This design was run with modified .lib files in place of the original ASAP7 PDK's. Gate delays, capacitances and power were changed (see the excerpt below), so these are not the results of the original ASAP7. The PDK's .lef, .gds and wire RC files are unchanged.

## src/rtl/axi_read_arbiter.sv

```systemverilog
// axi_read_arbiter: shares one AXI read channel between I$ and D$.
// Round-robin grant, held from AR handshake to rlast; checks burst length.
module axi_read_arbiter #(
  parameter logic [3:0] ID_I   = 4'd0,
  parameter logic [3:0] ID_D   = 4'd1,
  parameter logic [2:0] SIZE_I = 3'b010
) (
  input  logic        clk,
  input  logic        rst,
  input  logic [31:0] i_araddr,
  input  logic [7:0]  i_arlen,
  input  logic        i_arvalid,
  output logic        i_arready,
  output logic [31:0] i_rdata,
  output logic        i_rlast,
  output logic        i_rvalid,
  input  logic        i_rready,
  input  logic [31:0] d_araddr,
  input  logic [7:0]  d_arlen,
  input  logic [2:0]  d_arsize,
  input  logic        d_arvalid,
  output logic        d_arready,
  output logic [31:0] d_rdata,
  output logic        d_rlast,
  output logic        d_rvalid,
  input  logic        d_rready,
  output logic [3:0]  arid,
  output logic [31:0] araddr,
  output logic [7:0]  arlen,
  output logic [2:0]  arsize,
  output logic [1:0]  arburst,
  output logic        arvalid,
  input  logic        arready,
  input  logic [3:0]  rid,
  input  logic [31:0] rdata,
  input  logic        rlast,
  input  logic        rvalid,
  output logic        rready,
  output logic        burst_err
);

  typedef enum logic [2:0] {
    IDLE, ADDR_I, ADDR_D, DATA_I, DATA_D
  } state_e;

  state_e     state_q, state_d;
  logic       last_d_q, last_d_d;
  logic [7:0] len_q, len_d;
  logic [7:0] beat_cnt_q, beat_cnt_d;
  logic       burst_err_q, burst_err_d;
  logic       beat;
  logic       rid_unused;

  assign rid_unused = ^rid;
  assign beat = rvalid && rready;
  assign burst_err = burst_err_q;

  // grant arbitration, address phase exit and beat counting
  always_comb begin
    state_d     = state_q;
    last_d_d    = last_d_q;
    len_d       = len_q;
    beat_cnt_d  = beat_cnt_q;
    burst_err_d = burst_err_q;
    unique case (state_q)
      IDLE: begin
        if (d_arvalid && (!i_arvalid || !last_d_q)) begin
          state_d  = ADDR_D;
          last_d_d = 1'b1;
        end else if (i_arvalid) begin
          state_d  = ADDR_I;
          last_d_d = 1'b0;
        end
      end
      ADDR_I: begin
        if (!i_arvalid) begin
          state_d = IDLE;
        end else if (arready) begin
          state_d    = DATA_I;
          len_d      = i_arlen;
          beat_cnt_d = 8'd0;
        end
      end
      ADDR_D: begin
        if (!d_arvalid) begin
          state_d = IDLE;
        end else if (arready) begin
          state_d    = DATA_D;
          len_d      = d_arlen;
          beat_cnt_d = 8'd0;
        end
      end
      DATA_I, DATA_D: begin
        if (beat) begin
          beat_cnt_d = beat_cnt_q + 8'd1;
          if (rlast) begin
            state_d = IDLE;
            if (beat_cnt_q != len_q) burst_err_d = 1'b1;
          end else if (beat_cnt_q == len_q) begin
            burst_err_d = 1'b1;
          end
        end
      end
      default: state_d = IDLE;
    endcase
  end

  // route AR payload and R beats to/from the current owner
  always_comb begin
    arvalid   = 1'b0;
    araddr    = i_araddr;
    arlen     = i_arlen;
    arsize    = SIZE_I;
    arid      = ID_I;
    arburst   = 2'b01;
    i_arready = 1'b0;
    d_arready = 1'b0;
    rready    = 1'b0;
    i_rvalid  = 1'b0;
    i_rlast   = 1'b0;
    d_rvalid  = 1'b0;
    d_rlast   = 1'b0;
    i_rdata   = rdata;
    d_rdata   = rdata;
    unique case (state_q)
      ADDR_I: begin
        arvalid   = i_arvalid;
        i_arready = arready;
      end
      ADDR_D: begin
        arvalid   = d_arvalid;
        araddr    = d_araddr;
        arlen     = d_arlen;
        arsize    = d_arsize;
        arid      = ID_D;
        d_arready = arready;
      end
      DATA_I: begin
        rready   = i_rready;
        i_rvalid = rvalid;
        i_rlast  = rlast;
      end
      DATA_D: begin
        rready   = d_rready;
        d_rvalid = rvalid;
        d_rlast  = rlast;
      end
      default: ;
    endcase
  end

  // state, round-robin history, burst length tracking
  always_ff @(posedge clk) begin
    if (rst) begin
      state_q     <= IDLE;
      last_d_q    <= 1'b0;
      len_q       <= 8'd0;
      beat_cnt_q  <= 8'd0;
      burst_err_q <= 1'b0;
    end else begin
      state_q     <= state_d;
      last_d_q    <= last_d_d;
      len_q       <= len_d;
      beat_cnt_q  <= beat_cnt_d;
      burst_err_q <= burst_err_d;
    end
  end

endmodule

```

## config.mk

```make
export PLATFORM = asap7
export DESIGN_NAME = axi_read_arbiter
export DESIGN_NICKNAME = d
export VERILOG_FILES = /design/src/rtl/axi_read_arbiter.sv
export SDC_FILE = /design/constraint.sdc
export NUM_CORES = 1
export LEC_CHECK = 0
export BUFFER_PORTS_ARGS = -buffer_cell BUFx2_ASAP7_75t_R
export CORE_MARGIN = 1
export CORE_UTILIZATION = 36
export CORNER = TC
export CTS_CLUSTER_DIAMETER = 5
export DETAILED_ROUTE_END_ITERATION = 12
export PLACE_DENSITY = 0.78
export SLEW_MARGIN = 30
export SYNTH_ARGS = -nofsm -noshare
export SYNTH_HDL_FRONTEND = slang
export SYNTH_SLANG_ARGS = --single-unit
export TC_NLDM_LIB_FILES = /design/modified/asap7sc7p5t_AO_RVT_TT_nldm_211120.lib /design/modified/asap7sc7p5t_INVBUF_RVT_TT_nldm_220122.lib /design/modified/asap7sc7p5t_OA_RVT_TT_nldm_211120.lib /design/modified/asap7sc7p5t_SIMPLE_RVT_TT_nldm_211120.lib /design/modified/asap7sc7p5t_SEQ_RVT_TT_nldm_220123.lib
export TNS_END_PERCENT = 1
```

## constraint.sdc

```tcl
# times in ps, capacitances in fF
create_clock -name clk -period 407 [get_ports clk]
set_clock_uncertainty 5 [all_clocks]
set_input_delay 20.35 -clock clk [delete_from_list [all_inputs] [get_ports clk]]
set_output_delay 20.35 -clock clk [all_outputs]
set_load 5 [all_outputs]
```

## asap7_excerpts/config.mk

```make
# Excerpt of asap7/config.mk
# The design's config.mk overrides what is set with ?=.
export DONT_USE_CELLS          = *x1p*_ASAP7* *xp*_ASAP7*
export DONT_USE_CELLS          += SDF* ICG*
export MIN_ROUTING_LAYER       ?= M2
export MIN_CLK_ROUTING_LAYER   ?= M4
export MAX_ROUTING_LAYER       ?= M7
```

## asap7_excerpts/tech.lef

```lef
# Excerpt of asap7/lef/asap7_tech_1x_201209.lef
LAYER M1
  TYPE ROUTING ;
  DIRECTION VERTICAL ;
  PITCH 0.036 ;
  WIDTH 0.018 ;
END M1
LAYER M2
  TYPE ROUTING ;
  DIRECTION HORIZONTAL ;
  WIDTH 0.018 ;
  PITCH 0.045 0.036 ;
END M2
LAYER M3
  TYPE ROUTING ;
  DIRECTION VERTICAL ;
  PITCH 0.036 ;
  WIDTH 0.018 ;
END M3
LAYER M4
  TYPE ROUTING ;
  DIRECTION HORIZONTAL ;
  PITCH 0.048 ;
  WIDTH 0.024 ;
END M4
LAYER M5
  TYPE ROUTING ;
  DIRECTION VERTICAL ;
  PITCH 0.048 ;
  WIDTH 0.024 ;
END M5
LAYER M6
  TYPE ROUTING ;
  DIRECTION HORIZONTAL ;
  PITCH 0.064 ;
  WIDTH 0.032 ;
END M6
LAYER M7
  TYPE ROUTING ;
  DIRECTION VERTICAL ;
  PITCH 0.064 ;
  WIDTH 0.032 ;
  TYPE ROUTING ;
  DIRECTION VERTICAL ;
END M7
# Excerpt of asap7/lef/asap7sc7p5t_28_R_1x_220121a.lef
SITE asap7sc7p5t
  CLASS CORE ;
  SIZE 0.054 BY 0.270 ;
END asap7sc7p5t
```

## asap7_excerpts/setRC.tcl

```tcl
# Excerpt of asap7/setRC.tcl
# kohm/um and fF/um, for estimates until the routed wires are extracted.
set_layer_rc -layer M2 -resistance 4.62311E-02 -capacitance 1.84542E-01
set_layer_rc -layer M3 -resistance 3.63251E-02 -capacitance 1.53955E-01
set_layer_rc -layer M4 -resistance 2.03083E-02 -capacitance 1.89434E-01
set_layer_rc -layer M5 -resistance 1.93005E-02 -capacitance 1.71593E-01
set_layer_rc -layer M6 -resistance 1.18619E-02 -capacitance 1.76146E-01
set_layer_rc -layer M7 -resistance 1.25311E-02 -capacitance 1.47030E-01
set_wire_rc -signal -resistance 3.23151E-02 -capacitance 1.73323E-01
set_wire_rc -clock -resistance 5.13971E-02 -capacitance 1.44549E-01
```

## asap7_excerpts/modified/cells.lib

```liberty
/* modified .lib (not the original values) */
/* Excerpt of the modified library that the flow read. Cells: for some kinds of gate, the type with
   the most total area after synthesis of run 1. It also covers part of the worst setup path after
   layout of run 1. Delay tables are given for some arcs of that path, cut to the rows and columns
   near its slews and loads. Of an arc's conditions, only those that set its delay on the path are
   kept. Further tables are examples, with their first few index points only. All files have the
   units and conditions of the first. Everything else is left out. */
/* /design/modified/asap7sc7p5t_AO_RVT_TT_nldm_211120.lib (modified) */
library (asap7sc7p5t_AO_RVT_TT_nldm_211120) {
  delay_model : table_lookup;
  capacitive_load_unit (1,ff);
  leakage_power_unit : "1pW";
  time_unit : "1ps";
  voltage_unit : "1V";
  input_threshold_pct_fall : 50;
  input_threshold_pct_rise : 50;
  nom_voltage : 0.7;
  output_threshold_pct_fall : 50;
  output_threshold_pct_rise : 50;
  slew_lower_threshold_pct_fall : 10;
  slew_lower_threshold_pct_rise : 10;
  slew_upper_threshold_pct_fall : 90;
  slew_upper_threshold_pct_rise : 90;
  lu_table_template (delay_template_7x7_x1) {
    variable_1 : input_net_transition;
    variable_2 : total_output_net_capacitance;
  }
  cell (AO21x1_ASAP7_75t_R) {
    area : 0.08748;
    leakage_power () {
      value : 305.759;
    }
    pin (Y) {
      direction : output;
      function : "(A1 * A2) + (B)";
      max_capacitance : 46.08;
      timing () {
        related_pin : "B";
        timing_sense : positive_unate;
        timing_type : combinational;
        when : "(!A1 * A2)";
        cell_rise (delay_template_7x7_x1) {
          index_1 ("10, 20");
          index_2 ("1.44, 2.88");
          values ( \
            "21.3961, 28.1262", \
            "24.8206, 31.5644" \
          );
        }
      }
    }
    pin (A1) {
      direction : input;
      capacitance : 0.706152;
    }
    pin (A2) {
      direction : input;
      capacitance : 0.723925;
    }
    pin (B) {
      direction : input;
      capacitance : 0.724836;
    }
  }
}
/* /design/modified/asap7sc7p5t_INVBUF_RVT_TT_nldm_220122.lib (modified) */
library (asap7sc7p5t_INVBUF_RVT_TT_nldm_211120) {
  lu_table_template (delay_template_7x7_x1) {
    variable_1 : input_net_transition;
    variable_2 : total_output_net_capacitance;
  }
  power_lut_template (power_template_7x7_x1) {
    variable_1 : input_transition_time;
    variable_2 : total_output_net_capacitance;
  }
  cell (BUFx2_ASAP7_75t_R) {
    area : 0.0729;
    leakage_power () {
      value : 274.216;
    }
    pin (Y) {
      direction : output;
      function : "A";
      max_capacitance : 92.16;
      internal_power () {
        related_pin : "A";
        rise_power (power_template_7x7_x1) {
          index_1 ("5, 10");
          index_2 ("1.44, 2.88");
          values ( \
            "0.137296, 0.143862", \
            "0.134417, 0.140438" \
          );
        }
      }
    }
    pin (A) {
      direction : input;
      capacitance : 0.678534;
    }
  }
  cell (BUFx3_ASAP7_75t_R) {
    area : 0.08748;
    pin (Y) {
      direction : output;
      function : "A";
      max_capacitance : 92.16;
      timing () {
        related_pin : "A";
        timing_sense : positive_unate;
        timing_type : combinational;
        cell_rise (delay_template_7x7_x1) {
          index_1 ("20, 40");
          index_2 ("2.88, 5.76");
          values ( \
            "28.4633, 33.7013", \
            "35.0862, 40.4119" \
          );
        }
      }
    }
    pin (A) {
      direction : input;
      capacitance : 0.799579;
    }
  }
  cell (INVx1_ASAP7_75t_R) {
    area : 0.04374;
    leakage_power () {
      value : 64.9717;
    }
    pin (Y) {
      direction : output;
      function : "!A";
      max_capacitance : 46.08;
    }
    pin (A) {
      direction : input;
      capacitance : 0.905095;
    }
  }
  cell (INVx4_ASAP7_75t_R) {
    area : 0.08748;
    pin (Y) {
      direction : output;
      function : "!A";
      max_capacitance : 184.32;
      timing () {
        related_pin : "A";
        timing_sense : negative_unate;
        timing_type : combinational;
        cell_fall (delay_template_7x7_x1) {
          index_1 ("40, 80");
          index_2 ("2.88, 5.76");
          values ( \
            "21.1883, 29.0663", \
            "27.5829, 38.4872" \
          );
        }
      }
    }
    pin (A) {
      direction : input;
      capacitance : 3.41122;
    }
  }
}
/* /design/modified/asap7sc7p5t_OA_RVT_TT_nldm_211120.lib (modified) */
library (asap7sc7p5t_OA_RVT_TT_nldm_211120) {
  lu_table_template (delay_template_7x7_x1) {
    variable_1 : input_net_transition;
    variable_2 : total_output_net_capacitance;
  }
  cell (OA211x2_ASAP7_75t_R) {
    area : 0.11664;
    leakage_power () {
      value : 217.071;
    }
    pin (Y) {
      direction : output;
      function : "(A1 * B * C) + (A2 * B * C)";
      max_capacitance : 92.16;
      timing () {
        related_pin : "A1";
        timing_sense : positive_unate;
        timing_type : combinational;
        cell_rise (delay_template_7x7_x1) {
          index_1 ("5, 10");
          index_2 ("1.44, 2.88");
          values ( \
            "33.0825, 38.3474", \
            "34.8544, 40.1259" \
          );
        }
      }
    }
    pin (A1) {
      direction : input;
      capacitance : 0.483211;
    }
    pin (A2) {
      direction : input;
      capacitance : 0.511739;
    }
    pin (B) {
      direction : input;
      capacitance : 0.389874;
    }
    pin (C) {
      direction : input;
      capacitance : 0.400409;
    }
  }
}
/* /design/modified/asap7sc7p5t_SIMPLE_RVT_TT_nldm_211120.lib (modified) */
library (asap7sc7p5t_SIMPLE_RVT_TT_nldm_211120) {
  lu_table_template (delay_template_7x7_x1) {
    variable_1 : input_net_transition;
    variable_2 : total_output_net_capacitance;
  }
  power_lut_template (power_template_7x7_x1) {
    variable_1 : input_transition_time;
    variable_2 : total_output_net_capacitance;
  }
  cell (AND2x2_ASAP7_75t_R) {
    area : 0.08748;
    leakage_power () {
      value : 209.7;
    }
    pin (Y) {
      direction : output;
      function : "(A * B)";
      max_capacitance : 92.16;
      internal_power () {
        related_pin : "B";
        rise_power (power_template_7x7_x1) {
          index_1 ("5, 10, 20");
          index_2 ("1.44, 2.88, 5.76");
          values ( \
            "0.262645, 0.274536, 0.286712", \
            "0.257572, 0.269332, 0.281787", \
            "0.248435, 0.255259, 0.266121" \
          );
        }
      }
    }
    pin (A) {
      direction : input;
      capacitance : 0.550992;
    }
    pin (B) {
      direction : input;
      capacitance : 0.600007;
    }
  }
  cell (AND2x4_ASAP7_75t_R) {
    area : 0.1458;
    pin (Y) {
      direction : output;
      function : "(A * B)";
      max_capacitance : 184.32;
      timing () {
        related_pin : "A";
        timing_sense : positive_unate;
        timing_type : combinational;
        cell_rise (delay_template_7x7_x1) {
          index_1 ("20, 40");
          index_2 ("2.88, 5.76");
          values ( \
            "32.0062, 37.0984", \
            "37.3077, 42.56" \
          );
        }
      }
    }
    pin (A) {
      direction : input;
      capacitance : 1.16601;
    }
    pin (B) {
      direction : input;
      capacitance : 1.12452;
    }
  }
  cell (NAND2x1_ASAP7_75t_R) {
    area : 0.08748;
    leakage_power () {
      value : 162.399;
    }
    pin (Y) {
      direction : output;
      function : "(!A) + (!B)";
      max_capacitance : 46.08;
      timing () {
        related_pin : "A";
        timing_sense : negative_unate;
        timing_type : combinational;
        cell_rise (delay_template_7x7_x1) {
          index_1 ("5, 10");
          index_2 ("0.72, 1.44");
          values ( \
            "15.877, 20.4122", \
            "18.5015, 23.1856" \
          );
        }
      }
    }
    pin (A) {
      direction : input;
      capacitance : 1.30704;
    }
    pin (B) {
      direction : input;
      capacitance : 1.30724;
    }
  }
  cell (NOR2x1_ASAP7_75t_R) {
    area : 0.08748;
    leakage_power () {
      value : 131.3;
    }
    pin (Y) {
      direction : output;
      function : "(!A * !B)";
      max_capacitance : 46.08;
      timing () {
        related_pin : "A";
        timing_sense : negative_unate;
        timing_type : combinational;
        cell_rise (delay_template_7x7_x1) {
          index_1 ("5, 10, 20");
          index_2 ("0.72, 1.44");
          values ( \
            "11.1104, 14.469", \
            "12.9104, 16.2955", \
            "15.7682, 19.535" \
          );
        }
      }
    }
    pin (A) {
      direction : input;
      capacitance : 1.34182;
    }
    pin (B) {
      direction : input;
      capacitance : 1.36302;
    }
  }
  cell (OR3x2_ASAP7_75t_R) {
    area : 0.10206;
    pin (Y) {
      direction : output;
      function : "(A) + (B) + (C)";
      max_capacitance : 92.16;
      timing () {
        related_pin : "B";
        timing_sense : positive_unate;
        timing_type : combinational;
        cell_fall (delay_template_7x7_x1) {
          index_1 ("10, 20, 40");
          index_2 ("5.76, 11.52");
          values ( \
            "53.5781, 66.391", \
            "56.3485, 69.1786", \
            "61.9614, 74.728" \
          );
        }
      }
    }
    pin (A) {
      direction : input;
      capacitance : 0.662435;
    }
    pin (B) {
      direction : input;
      capacitance : 0.617245;
    }
    pin (C) {
      direction : input;
      capacitance : 0.650126;
    }
  }
  cell (OR4x1_ASAP7_75t_R) {
    area : 0.10206;
    leakage_power () {
      value : 170.548;
    }
    pin (Y) {
      direction : output;
      function : "(A) + (B) + (C) + (D)";
      max_capacitance : 46.08;
    }
    pin (A) {
      direction : input;
      capacitance : 0.667716;
    }
    pin (B) {
      direction : input;
      capacitance : 0.618078;
    }
    pin (C) {
      direction : input;
      capacitance : 0.61351;
    }
    pin (D) {
      direction : input;
      capacitance : 0.6353;
    }
  }
  cell (TIEHIx1_ASAP7_75t_R) {
    area : 0.04374;
    leakage_power () {
      value : 2.20962;
    }
    pin (H) {
      direction : output;
      function : "1";
    }
  }
  cell (XNOR2x2_ASAP7_75t_R) {
    area : 0.16038;
    leakage_power () {
      value : 319.325;
    }
    pin (Y) {
      direction : output;
      function : "(A * B) + (!A * !B)";
      max_capacitance : 92.16;
      timing () {
        related_pin : "A";
        timing_sense : positive_unate;
        timing_type : combinational;
        when : "B";
        cell_rise (delay_template_7x7_x1) {
          index_1 ("5, 10");
          index_2 ("1.44, 2.88, 5.76");
          values ( \
            "40.4428, 47.2681, 58.9893", \
            "42.5752, 49.3996, 61.1232" \
          );
        }
      }
    }
    pin (A) {
      direction : input;
      capacitance : 1.05047;
    }
    pin (B) {
      direction : input;
      capacitance : 1.01558;
    }
  }
}
/* /design/modified/asap7sc7p5t_SEQ_RVT_TT_nldm_220123.lib (modified) */
library (asap7sc7p5t_SEQ_RVT_TT_nldm_220123) {
  lu_table_template (delay_template_7x7) {
    variable_1 : input_net_transition;
    variable_2 : total_output_net_capacitance;
  }
  power_lut_template (passive_power_template_7x1) {
    variable_1 : input_transition_time;
  }
  cell (DFFHQNx1_ASAP7_75t_R) {
    area : 0.2916;
    leakage_power () {
      value : 399.742;
    }
    pin (QN) {
      direction : output;
      function : "IQN";
      max_capacitance : 46.08;
      timing () {
        related_pin : "CLK";
        timing_sense : non_unate;
        timing_type : rising_edge;
        cell_rise (delay_template_7x7) {
          index_1 ("20, 40, 80");
          index_2 ("2.88, 5.76");
          values ( \
            "96.383, 116.21", \
            "104.442, 124.263", \
            "115.517, 135.344" \
          );
        }
      }
    }
    pin (CLK) {
      direction : input;
      capacitance : 0.598167;
      internal_power () {
        when : "(!D * !QN)";
        fall_power (passive_power_template_7x1) {
          index_1 ("5, 10, 20");
          values ( \
            "0.728773, 0.724414, 0.716923" \
          );
        }
      }
    }
    pin (D) {
      direction : input;
      capacitance : 0.704116;
    }
    ff (IQN,IQNN) {
      clocked_on : "CLK";
      next_state : "!D";
    }
  }
}
```

The following results are with the modified .lib, not the original.
---- Cells and area after synthesis of run 1, for the excerpt's cell types ----
instances and area
  cell type         count  total area (um^2)
  DFFHQNx1          21     6.124
  BUFx2             78     5.686
  AND2x2            50     4.374
  AO21x1            47     4.112
  OA211x2           14     1.633
  NAND2x1           15     1.312
  XNOR2x2           8      1.283
  INVx1             20     0.875
  OR4x1             8      0.816
  NOR2x1            7      0.612
  BUFx3             6      0.525
  AND2x4            1      0.146
  OR3x2             1      0.102
  INVx4             1      0.087
  TIEHIx1           1      0.044
  other types (22)  64     7.173
  total             342    34.905

---- Slew, load and delay along the final worst setup path of run 1 ----
Loads are pin plus wire capacitance. Wire resistance can move a delay away from a plain table lookup.
launch
  kind .................................... register to output
  clock arrival at the launching flip-flop .. 69.9 ps
arcs
  cell type  pins       edges         input wire delay (ps)  input slew (ps)  load (fF)  arc delay (ps)
  DFFHQNx1   CLK to QN  rise to rise  0.0                    62.6             4.34       120.6
  INVx4      A to Y     rise to fall  0.3                    75.7             1.73       22.6
  OR3x2      B to Y     fall to fall  0.2                    27.1             6.33       59.1
  INVx5      A to Y     fall to rise  1.1                    37.8             10.01      37.3
  BUFx6f     A to Y     rise to rise  1.1                    48.0             7.26       36.5
  AND2x4     A to Y     rise to rise  1.7                    21.6             0.84       28.8
  AO21x1     B to Y     rise to rise  0.1                    10.5             1.78       23.1
  BUFx3      A to Y     rise to rise  0.1                    24.8             5.26       34.2
at the end point
  data arrival time ....................... 437.2 ps
  required time ........................... 381.6 ps
  setup slack ............................. -55.5 ps

The following results are with the modified .lib, not the original.
==> flow_metrics.tcl, run 1 <==
set metrics [dict create \
    drive_above_1_share 0.6459 \
    reg2reg_slack_ps -13 \
    finalCritPeriodShare 1.136 \
    io-pin-count 250 \
    remaining_drc_errors 0 \
    die-area_um2 140.3 \
    total_power_uw 618.4 \
    r2r-start "state_q[0]" \
    setup_ws_ps -55.54 \
    hp-start "i_arlen[6]" \
    synth_area_um2 34.91 \
    drv_slew 0 \
    synth-compound-area-share 0.2586 \
    finalCriticalPeriod_ps 462.5 \
    grt_pass1_vias 3280 \
    num_vias 3265 \
    required_ps 382 \
    tightest_slew_ps 103.1 \
    yosysSeqAreaShare 0.1754 \
    critical_path.startpoint_type "flop" \
    grt_pass1_wl_um 1439 \
    area_growth_pct 34.38 \
    dpl.hpwl_um 753.6 \
    syn_area_per_cell_um2 0.1021 \
    h-tree-depth 1 \
    fmax_mhz 2162 \
    ff2ff_path_depth 8 \
    ctsLongestPathBuffers 2 \
    path_class "reg -> out" \
    violations "setup timing" \
    grt_max_degree 42 \
    worstPathMaxFanout 8 \
    cts_made_buffers 3 \
    grtUsageTotal 0.07847 \
    totalWireLength_um 924 \
    ys_warn_count 1 \
    cts_tree "done" \
    synth-seq-cells 21 \
    initial_utilization 0.3674 \
    setup_violations 61 \
    p_leak_uw 0.09296 \
    async_reset_ff_frac 0 \
    relSlewSlack 0.6779 \
    tns_ps -2365 \
    vdd_drop_max_mv 3.327 \
    dieHeight_um 11.85 \
    cap_violations 0 \
    wl_per_cell_um 1.774 \
    post_synth_num_cell_types 37 \
    drt_pre_antenna_iters 4 \
    dp_cells 501 \
    via_per_inst 6.267 \
    rsz0062_at_grt "yes" \
    hold_path_class "in -> reg" \
    first_iter_violations 33 \
    insertedDiodeCount 0 \
    antenna_left 0 \
    clk_latency_ps 70 \
    synthAdderAreaFrac 0 \
    io_buffers 144 \
    cts_sinks 21 \
    synthFlopType "DFFHQNx1" \
    overflow 0 \
    utilization 0.4937 \
    instances_no_fill 521 \
    synth_comb_area_leader "simple AND/OR/NAND/NOR gates" \
    r2r-end "len_q[5]" \
    min_to "len_q[6]" \
    crit_arrival_ps 437 \
    synthCells 342 \
    synthXorXnorAreaFrac 0.03676 \
    endpoint_kind "primary output" \
    cts_root_buffer "BUFx2" \
    die_w_um 11.85 \
    synthSimpleGateAreaFrac 0.2991 \
    finalHoldViolCount 0 \
    globalplace.congestion 0.5970 \
    cellPowerDensity_nw_per_um2 13180 \
    core_region_area_um2 95.00 \
    status "finished with violations" \
    worstHoldPathCells 3 \
    rows 36 \
    clk_pin_slew_ps 63 \
    nets 578 \
]
[where the power goes]
part / switching (µW) / internal, µW / leakage, µW
registers: 10.2 / 98.9 / 0.00806
logic: 253 / 206 / 0.0831
clock network: 25.5 / 25.3 / 0.00185
total: 288 / 330 / 0.0930
[repair_timing]
| action | 4_1_cts | 5_1_grt |
|---|---|---|
| gates cloned | 4 | 0 |
| resized for setup | 63 | 4 |
| pin swaps | 11 | 1 |
| hold buffers | 7 | 0 |
| endpoints found under the setup margin | 64 | 67 |
| setup buffers | 5 | 0 |
| hold endpoints to repair | 11 | 0 |
[cells in the final DEF (no fill, tap or decap), drive strengths merged, types with 4 or more instances in the layout]
cell	instances
AND2	51
AND3	7
AND4	5
AND5	4
AO21	52
AOI21	6
BUF	191
DFFHQN	21
INV	23
NAND2	15
NOR2	7
OA21	7
OA211	14
OR2	5
OR3	8
OR4	8
TIELO	4
XNOR2	8
[stage by stage]
stage               hold WS, ps  area [µm²]  setup WS (ps)
finish                    2.036       46.90         -55.54
global placement          35.85       43.51          1.716
global route             0.3868       46.90         -68.44
CTS                       2.228       46.76         -53.71
floorplan                 36.80       35.05          1.827
detailed placement        35.85       43.51         -1.773
[worst max-delay path, stage by stage (launching register included)]
cell	delay, ps
DFFHQNx1	121
INVx4	23
OR3x2	59
INVx5	37
BUFx6f	36
AND2x4	29
AO21x1	23
BUFx3	34
[worst max path at each step]
stage                     to  slack [ps]       start  depth (start not counted)
2_1_floorplan       len_q[2]           2  state_q[2]                          6
5_1_grt            araddr[0]         -68  state_q[0]                          7
6_report            arlen[4]         -56  state_q[0]                          7
4_1_cts             arlen[4]         -54  state_q[0]                          7
3_3_place_gp   beat_cnt_q[1]           2  state_q[0]                          8
3_5_place_dp   beat_cnt_q[1]          -2  state_q[0]                          8
[cells by family after synthesis]
family / count (synthesis)
AO/OA/AOI/OAI: 88
XOR/XNOR: 8
buffers and inverters: 110
flip-flops: 21
other: 2
AND/OR/NAND/NOR: 113
[state kept, by name, summed over array words and instances (netlist names)]
| name | flops |
|---|---|
| len_q | 8 |
| last_d_q | 1 |
| beat_cnt_q | 8 |
| state_q | 3 |
| burst_err | 1 |
[area by class of cell]
type	count	area (µm²)
Inverter	22	1.079
Timing Repair Buffer	187	15.64
Sequential cell	21	6.124
Timing Repair inverter	1	0.07290
Fill cell	476	48.10
Tap cell	72	2.100
Clock buffer	4	0.6561
Multi-Input combinational cell	209	21.01
Tie cell	5	0.2187
[Yosys cell counts (2+ instances only)]
library cell,number,area [µm²]
OR2x2,5,0.4374
DFFHQNx1,21,6.124
NAND2x1,15,1.312
OA21x2,7,0.7144
AOI21x1,6,0.6998
AO21x1,47,4.112
AO21x2,5,0.5103
BUFx2,78,5.686
OR3x1,7,0.6124
AND5x1,4,0.4666
OA211x2,14,1.633
BUFx3,6,0.5249
NOR2x1,7,0.6124
INVx1,20,0.8748
BUFx6f,2,0.2916
OAI21x1,3,0.3499
XNOR2x2,8,1.283
AND4x1,5,0.5103
AND2x2,50,4.374
AOI211x1,2,0.3499
AND3x1,7,0.6124
OR4x1,8,0.8165
[layer usage]
| metal | routed length, µm | global-route usage |
|---|---|---|
| M5 | 77 | 0.02922 |
| M3 | 404 | 0.1532 |
| M7 | 0 | 0 |
| M6 | 4 | 0.005936 |
| M2 | 286 | 0.1386 |
| M4 | 151 | 0.06252 |
Note: power is estimated with default switching activity, not from simulation.
==> run 2: changes to the inputs <==
--- a/config.mk
+++ b/config.mk
@@ -12,6 +12,7 @@
 export CTS_CLUSTER_DIAMETER = 5
 export DETAILED_ROUTE_END_ITERATION = 12
 export PLACE_DENSITY = 0.78
+export REMOVE_ABC_BUFFERS = 1
 export SLEW_MARGIN = 30
 export SYNTH_ARGS = -nofsm -noshare
 export SYNTH_HDL_FRONTEND = slang
The following results are with the modified .lib, not the original.
==> run 2 against run 1 <==
The flow still finishes with violations (setup timing). Clock power shrank 40%. Total power shrank 5.8%. Core utilization fell by 1.5 points. Combinational power decreased by 3%. Routed wire length up 19%. Via count is 0.25% lower. Critical endpoint unchanged. Largest cell class unchanged. Largest power group unchanged.
==> flow_metrics.tcl, run 2 (synthesized netlist as in run 1, its figures left out) <==
set metrics [dict create \
    status "finished with violations" \
    violations "setup timing" \
    hold_path_class "in -> reg" \
    p_leak_uw 0.08892 \
    finalHoldViolCount 0 \
    r2r-end "beat_cnt_q[5]" \
    core_region_area_um2 95.00 \
    io-pin-count 250 \
    remaining_drc_errors 0 \
    first_iter_violations 45 \
    antenna_left 0 \
    r2r-start "state_q[0]" \
    comb_power_share 0.761 \
    globalplace.congestion 0.5866 \
    final_cell_mix "BUFx2 (104), BUFx3 (60), AND2x2 (47), AO21x1 (47), DFFHQNx1 (21)" \
    cts_root_buffer "BUFx2" \
    insertedDiodeCount 0 \
    tightest_slew_ps 124.2 \
    rsz0062_at_grt "yes" \
    clk_latency_ps 67 \
    drt_pre_antenna_iters 4 \
    p_switching_uw 280.7 \
    crit_arrival_ps 435 \
    via_per_inst 6.411 \
    overflow 0 \
    path_class "reg -> out" \
    setup_ws_ps -53.37 \
    totalWireLength_um 1100 \
    finalCriticalPeriod_ps 460.4 \
    critical_path.startpoint_type "flop" \
    seqPwrFrac 0.187 \
    nFillCells 469 \
    num_vias 3257 \
    grtUsageTotal 0.09296 \
    top_regs "beat_cnt_q (8), len_q (8), state_q (3)" \
    cts_sinks 21 \
    hp-start "i_arlen[2]" \
    die_w_um 11.85 \
    ctsLongestPathBuffers 2 \
    endpoint_kind "primary output" \
    vdd_drop_max_mv 2.641 \
    cts_made_buffers 3 \
    fmax_mhz 2172 \
    grt_pass1_vias 3256 \
    cts_tree "done" \
    dpl.hpwl_um 938.7 \
    h-tree-depth 1 \
    rows 36 \
    initial_utilization 0.3674 \
    finalCritPeriodShare 1.131 \
    worstHoldPathCells 3 \
    ff2ff_path_depth 8 \
    p_int_uw 302.1 \
    worstPathMaxFanout 24 \
    die-area_um2 140.3 \
    clk_pin_slew_ps 58 \
    io_buffers 144 \
    final_common_cell "BUFx2" \
    cellPowerDensity_nw_per_um2 12800 \
    nets 565 \
    required_ps 382 \
    grt_max_degree 42 \
    grt_pass1_wl_um 1627 \
    min_to "len_q[2]" \
    swShare 0.4816 \
    setup_violations 53 \
    relSlewSlack 0.6118 \
    reg2reg_slack_ps -15 \
    wl_per_cell_um 2.165 \
    cap_violations 0 \
    place_ws_ps 0.7497 \
    timing.hold.ws_ps 2.826 \
    dieHeight_um 11.85 \
    drv_slew 0 \
    drive_above_1_share 0.6307 \
    pwr-share-clk 0.053 \
    area_growth_pct 30.41 \
]
run 2: power by group through the flow:
stage / logic [µW] / clock network (µW) / registers [µW]
final: 443 / 30.7 / 109
after global routing: 459 / 32.7 / 110
after CTS: 443 / 31.3 / 109
after detailed placement: 411 / 0 / 113
after global placement: 408 / 0 / 113
after floorplan: 294 / 0 / 121
run 2: final cells by class:
cell class / count / area [µm²] / area share
clock buffers: 3 / 0.2187 / 0.004805
repair buffers: 175 / 14.74 / 0.3238
clock inverters: 1 / 0.05832 / 0.001281
inverters: 22 / 1.064 / 0.02338
tie cells: 5 / 0.2187 / 0.004805
flip-flops and latches: 21 / 6.124 / 0.1345
multi-input cells: 209 / 21.00 / 0.4612
well taps: 72 / 2.100 / 0.04612
run 2: through the flow:
stage / cells / total power [µW] / area [µm²] / TNS [ps] / util
2_1_floorplan: 257 / 415.0 / 28.15 / -11364 / -
3_3_place_gp: 499 / 520.9 / 43.26 / 0 / 0.4553
3_5_place_dp: 499 / 523.6 / 43.26 / 0 / 0.4553
4_1_cts: 507 / 582.7 / 45.34 / -1975 / 0.4773
5_1_grt: 508 / 601.4 / 45.52 / -2499 / 0.4791
6_report: 508 / 582.8 / 45.52 / -2030 / 0.4791
run 2: repair_timing:
item | in CTS | in global routing
hold endpoints to repair | 8 | 1
pin swaps | 1 | 3
hold buffers | 3 | 1
setup buffers | 1 | 0
gates resized for setup | 65 | 4
setup endpoints to repair | 57 | 63
run 2: routing by layer:
metal	global-route usage	wire length, µm	vias to the layer above
M1	-	-	1263
M2	0.1581	322	1550
M3	0.1356	367	258
M4	0.1166	262	113
M5	0.01988	68	61
M6	0.06712	78	12
M7	0	1	-
run 2: worst max-delay path: stages, from the launching register on:
cell and delay [ps]:
DFFHQNx1 124, INVx4 24, OR3x2 56, INVx5 28, BUFx12f 32, AND2x2 37, AO21x1 24, BUFx3 34
run 2: worst max path at each step:
stage / from / endpoint / cells after the start
floorplan: state_q[2] / len_q[2] / 6
global route: state_q[0] / arlen[4] / 7
CTS: state_q[0] / arlen[4] / 7
global placement: state_q[0] / beat_cnt_q[7] / 6
finish: state_q[0] / arlen[4] / 7
detailed placement: state_q[0] / beat_cnt_q[7] / 6
==> run 3: changes to the inputs <==
--- a/config.mk
+++ b/config.mk
@@ -6,12 +6,13 @@
 export NUM_CORES = 1
 export LEC_CHECK = 0
 export BUFFER_PORTS_ARGS = -buffer_cell BUFx2_ASAP7_75t_R
+export CAP_MARGIN = 20
 export CORE_MARGIN = 1
-export CORE_UTILIZATION = 36
+export CORE_UTILIZATION = 40
 export CORNER = TC
 export CTS_CLUSTER_DIAMETER = 5
 export DETAILED_ROUTE_END_ITERATION = 12
-export PLACE_DENSITY = 0.78
+export PLACE_DENSITY = 0.82
 export REMOVE_ABC_BUFFERS = 1
 export SLEW_MARGIN = 30
 export SYNTH_ARGS = -nofsm -noshare
==> constraint.sdc (replaced) <==
# times in ps, capacitances in fF
create_clock -name clk -period 430 [get_ports clk]
set_clock_uncertainty 5 [all_clocks]
set_input_delay 21.5 -clock clk [delete_from_list [all_inputs] [get_ports clk]]
set_output_delay 21.5 -clock clk [all_outputs]
set_load 5 [all_outputs]
The following results are with the modified .lib, not the original.
==> run 3 against run 2 <==
The run still ends with setup timing unresolved. Worst setup slack better by 17 ps. Sequential cell count unchanged. First-iteration DRC count fell by 2.2%. Global-route usage up 1.7 points. Final cell count fell by 0.20%. Clock-buffer cell count unchanged. Cell area up 1.4%. Hold slack improved by 1.2 ps. Sequential share of layout area fell by 0.19 points. Clock power shrank 5%. Critical path type unchanged. Critical endpoint is now araddr[17].
==> flow_metrics.tcl, run 3 (synthesized netlist as in run 1, its figures left out) <==
set metrics [dict create \
    grtUsageTotal 0.1100 \
    path_class "reg -> out" \
    clk_latency_ps 68 \
    remaining_drc_errors 0 \
    rsz0062_at_grt "yes" \
    setup_ws_ps -36.62 \
    finalHoldViolCount 0 \
    cap_violations 0 \
    grt_pass1_vias 3269 \
    p_leak_uw 0.09101 \
    cts_root_buffer "BUFx2" \
    crit_chain "INVx4 -> OR3x4 -> BUFx12f -> INVx6 -> AND2x2 -> AO21x1 -> BUFx3" \
    grt_max_degree 22 \
    worstPathMaxFanout 6 \
    dp_cells 484 \
    status "finished with violations" \
    slowest_stage "DFFHQNx1" \
    relSlewSlack 0.6550 \
    io_buffers 144 \
    initial_utilization 0.4094 \
    endpoint_kind "primary output" \
    critical_path.startpoint_type "flop" \
    area_growth_pct 32.29 \
    insertedDiodeCount 0 \
    drt_pre_antenna_iters 3 \
    utilization 0.5416 \
    first_iter_violations 44 \
    dieHeight_um 11.34 \
    core_region_area_um2 85.26 \
    crit_arrival_ps 440 \
    wl_per_cell_um 2.331 \
    fmax_mhz 2143 \
    finalCritPeriodShare 1.085 \
    rows 34 \
    dpl.hpwl_um 929.6 \
    slowest_delay_ps 121 \
    io-pin-count 250 \
    h-tree-depth 1 \
    drive_above_1_share 0.6355 \
    globalplace.congestion 0.6356 \
    vdd_drop_max_mv 2.618 \
    cellPowerDensity_nw_per_um2 12760 \
    final_common_cell "BUFx2" \
    setup_violations 46 \
    violations "setup timing" \
    tightest_slew_ps 110.4 \
    die-area_um2 128.6 \
    antenna_left 0 \
    required_ps 404 \
    drv_slew 0 \
    cts_tree "done" \
    nets 568 \
    cts_made_buffers 3 \
    num_vias 3374 \
    die_w_um 11.34 \
    hold_path_class "in -> reg" \
    instances_no_fill 507 \
    grt_pass1_wl_um 1721 \
    cts_sinks 21 \
    tns_ps -1317 \
    total_power_uw 589.4 \
    ctsLongestPathBuffers 2 \
    via_per_inst 6.655 \
    top_regs "beat_cnt_q (8), len_q (8), state_q (3)" \
    final_cell_mix "BUFx2 (105), BUFx3 (56), AND2x2 (50)" \
    totalWireLength_um 1182 \
    overflow 0 \
    finalCriticalPeriod_ps 466.6 \
    clk_pin_slew_ps 59 \
]
==> run 3: cell count changes in the layout (fill, tap and decap cells not counted), moves of 2 or more <==
| cell | delta |
|---|---|
| AND2x2 | +3 |
| AND2x4 | -3 |
| BUFx12f | +4 |
| BUFx3 | -4 |
| BUFx6f | -4 |
| INVx4 | +2 |
| INVx6 | +4 |
| INVx8 | +2 |
==> run 3: final timing paths <==
path / from / to / slack [ps] / cells past startpoint
max reg2reg: state_q[0] / state_q[1] / -1 / 7
max: state_q[0] / araddr[17] / -37 / 7
min: i_arlen[0] / len_q[0] / 4 / 3
min reg2reg: burst_err / burst_err / 105 / 2
==> run 3: where the power goes <==
part | internal, µW | switching, µW | total, µW
logic | 200 | 258 | 458
registers | 93.5 | 9.00 | 103
clock network | 6.35 | 22.7 | 29.1
==> run 3: final cells by class <==
type,instances,area [µm²]
sequential,21,6.124
tie,5,0.2187
clock inverter,1,0.05832
timing repair inverter,7,0.7873
inverter,22,1.108
clock buffer,3,0.2187
fill,442,39.09
multi-input combinational,209,20.86
timing repair buffer,171,14.81
tap,68,1.983
==> run 3: layer usage <==
layer / up-vias / wire [µm] / global-route usage
M5: 50 / 79 / 0.03065
M1: 1269 / - / -
M3: 332 / 409 / 0.1629
M6: 6 / 64 / 0.06544
M7: - / 0 / 0
M2: 1578 / 353 / 0.1971
M4: 139 / 275 / 0.1253
==> run 3: metrics by stage <==
step                      area (µm²)  setup slack, ps  hold slack (ps)
after CTS                      45.97           -33.97           0.4256
final                          46.17           -36.62            3.997
after global routing           46.17           -51.50           0.3429
after global placement         42.06            3.902            38.17
after floorplan                28.15           -240.1            7.886
after detailed placement       42.06           -1.414            38.17
==> run 3: repair_timing <==
action                     CTS  global route
setup endpoints to repair   56            55
resized for setup           91             3
hold endpoints to repair     9             1
hold buffers                 4             1
pin swaps                    2             5
setup buffers                5             1
gates cloned                 8             0
==> run 3: worst max-delay path: cells and delay by family, from the launching register on <==
kind	cells	cell delay (ps)
compound gates	1	20
buf+inv	4	117
flops	1	121
simple gates	2	106
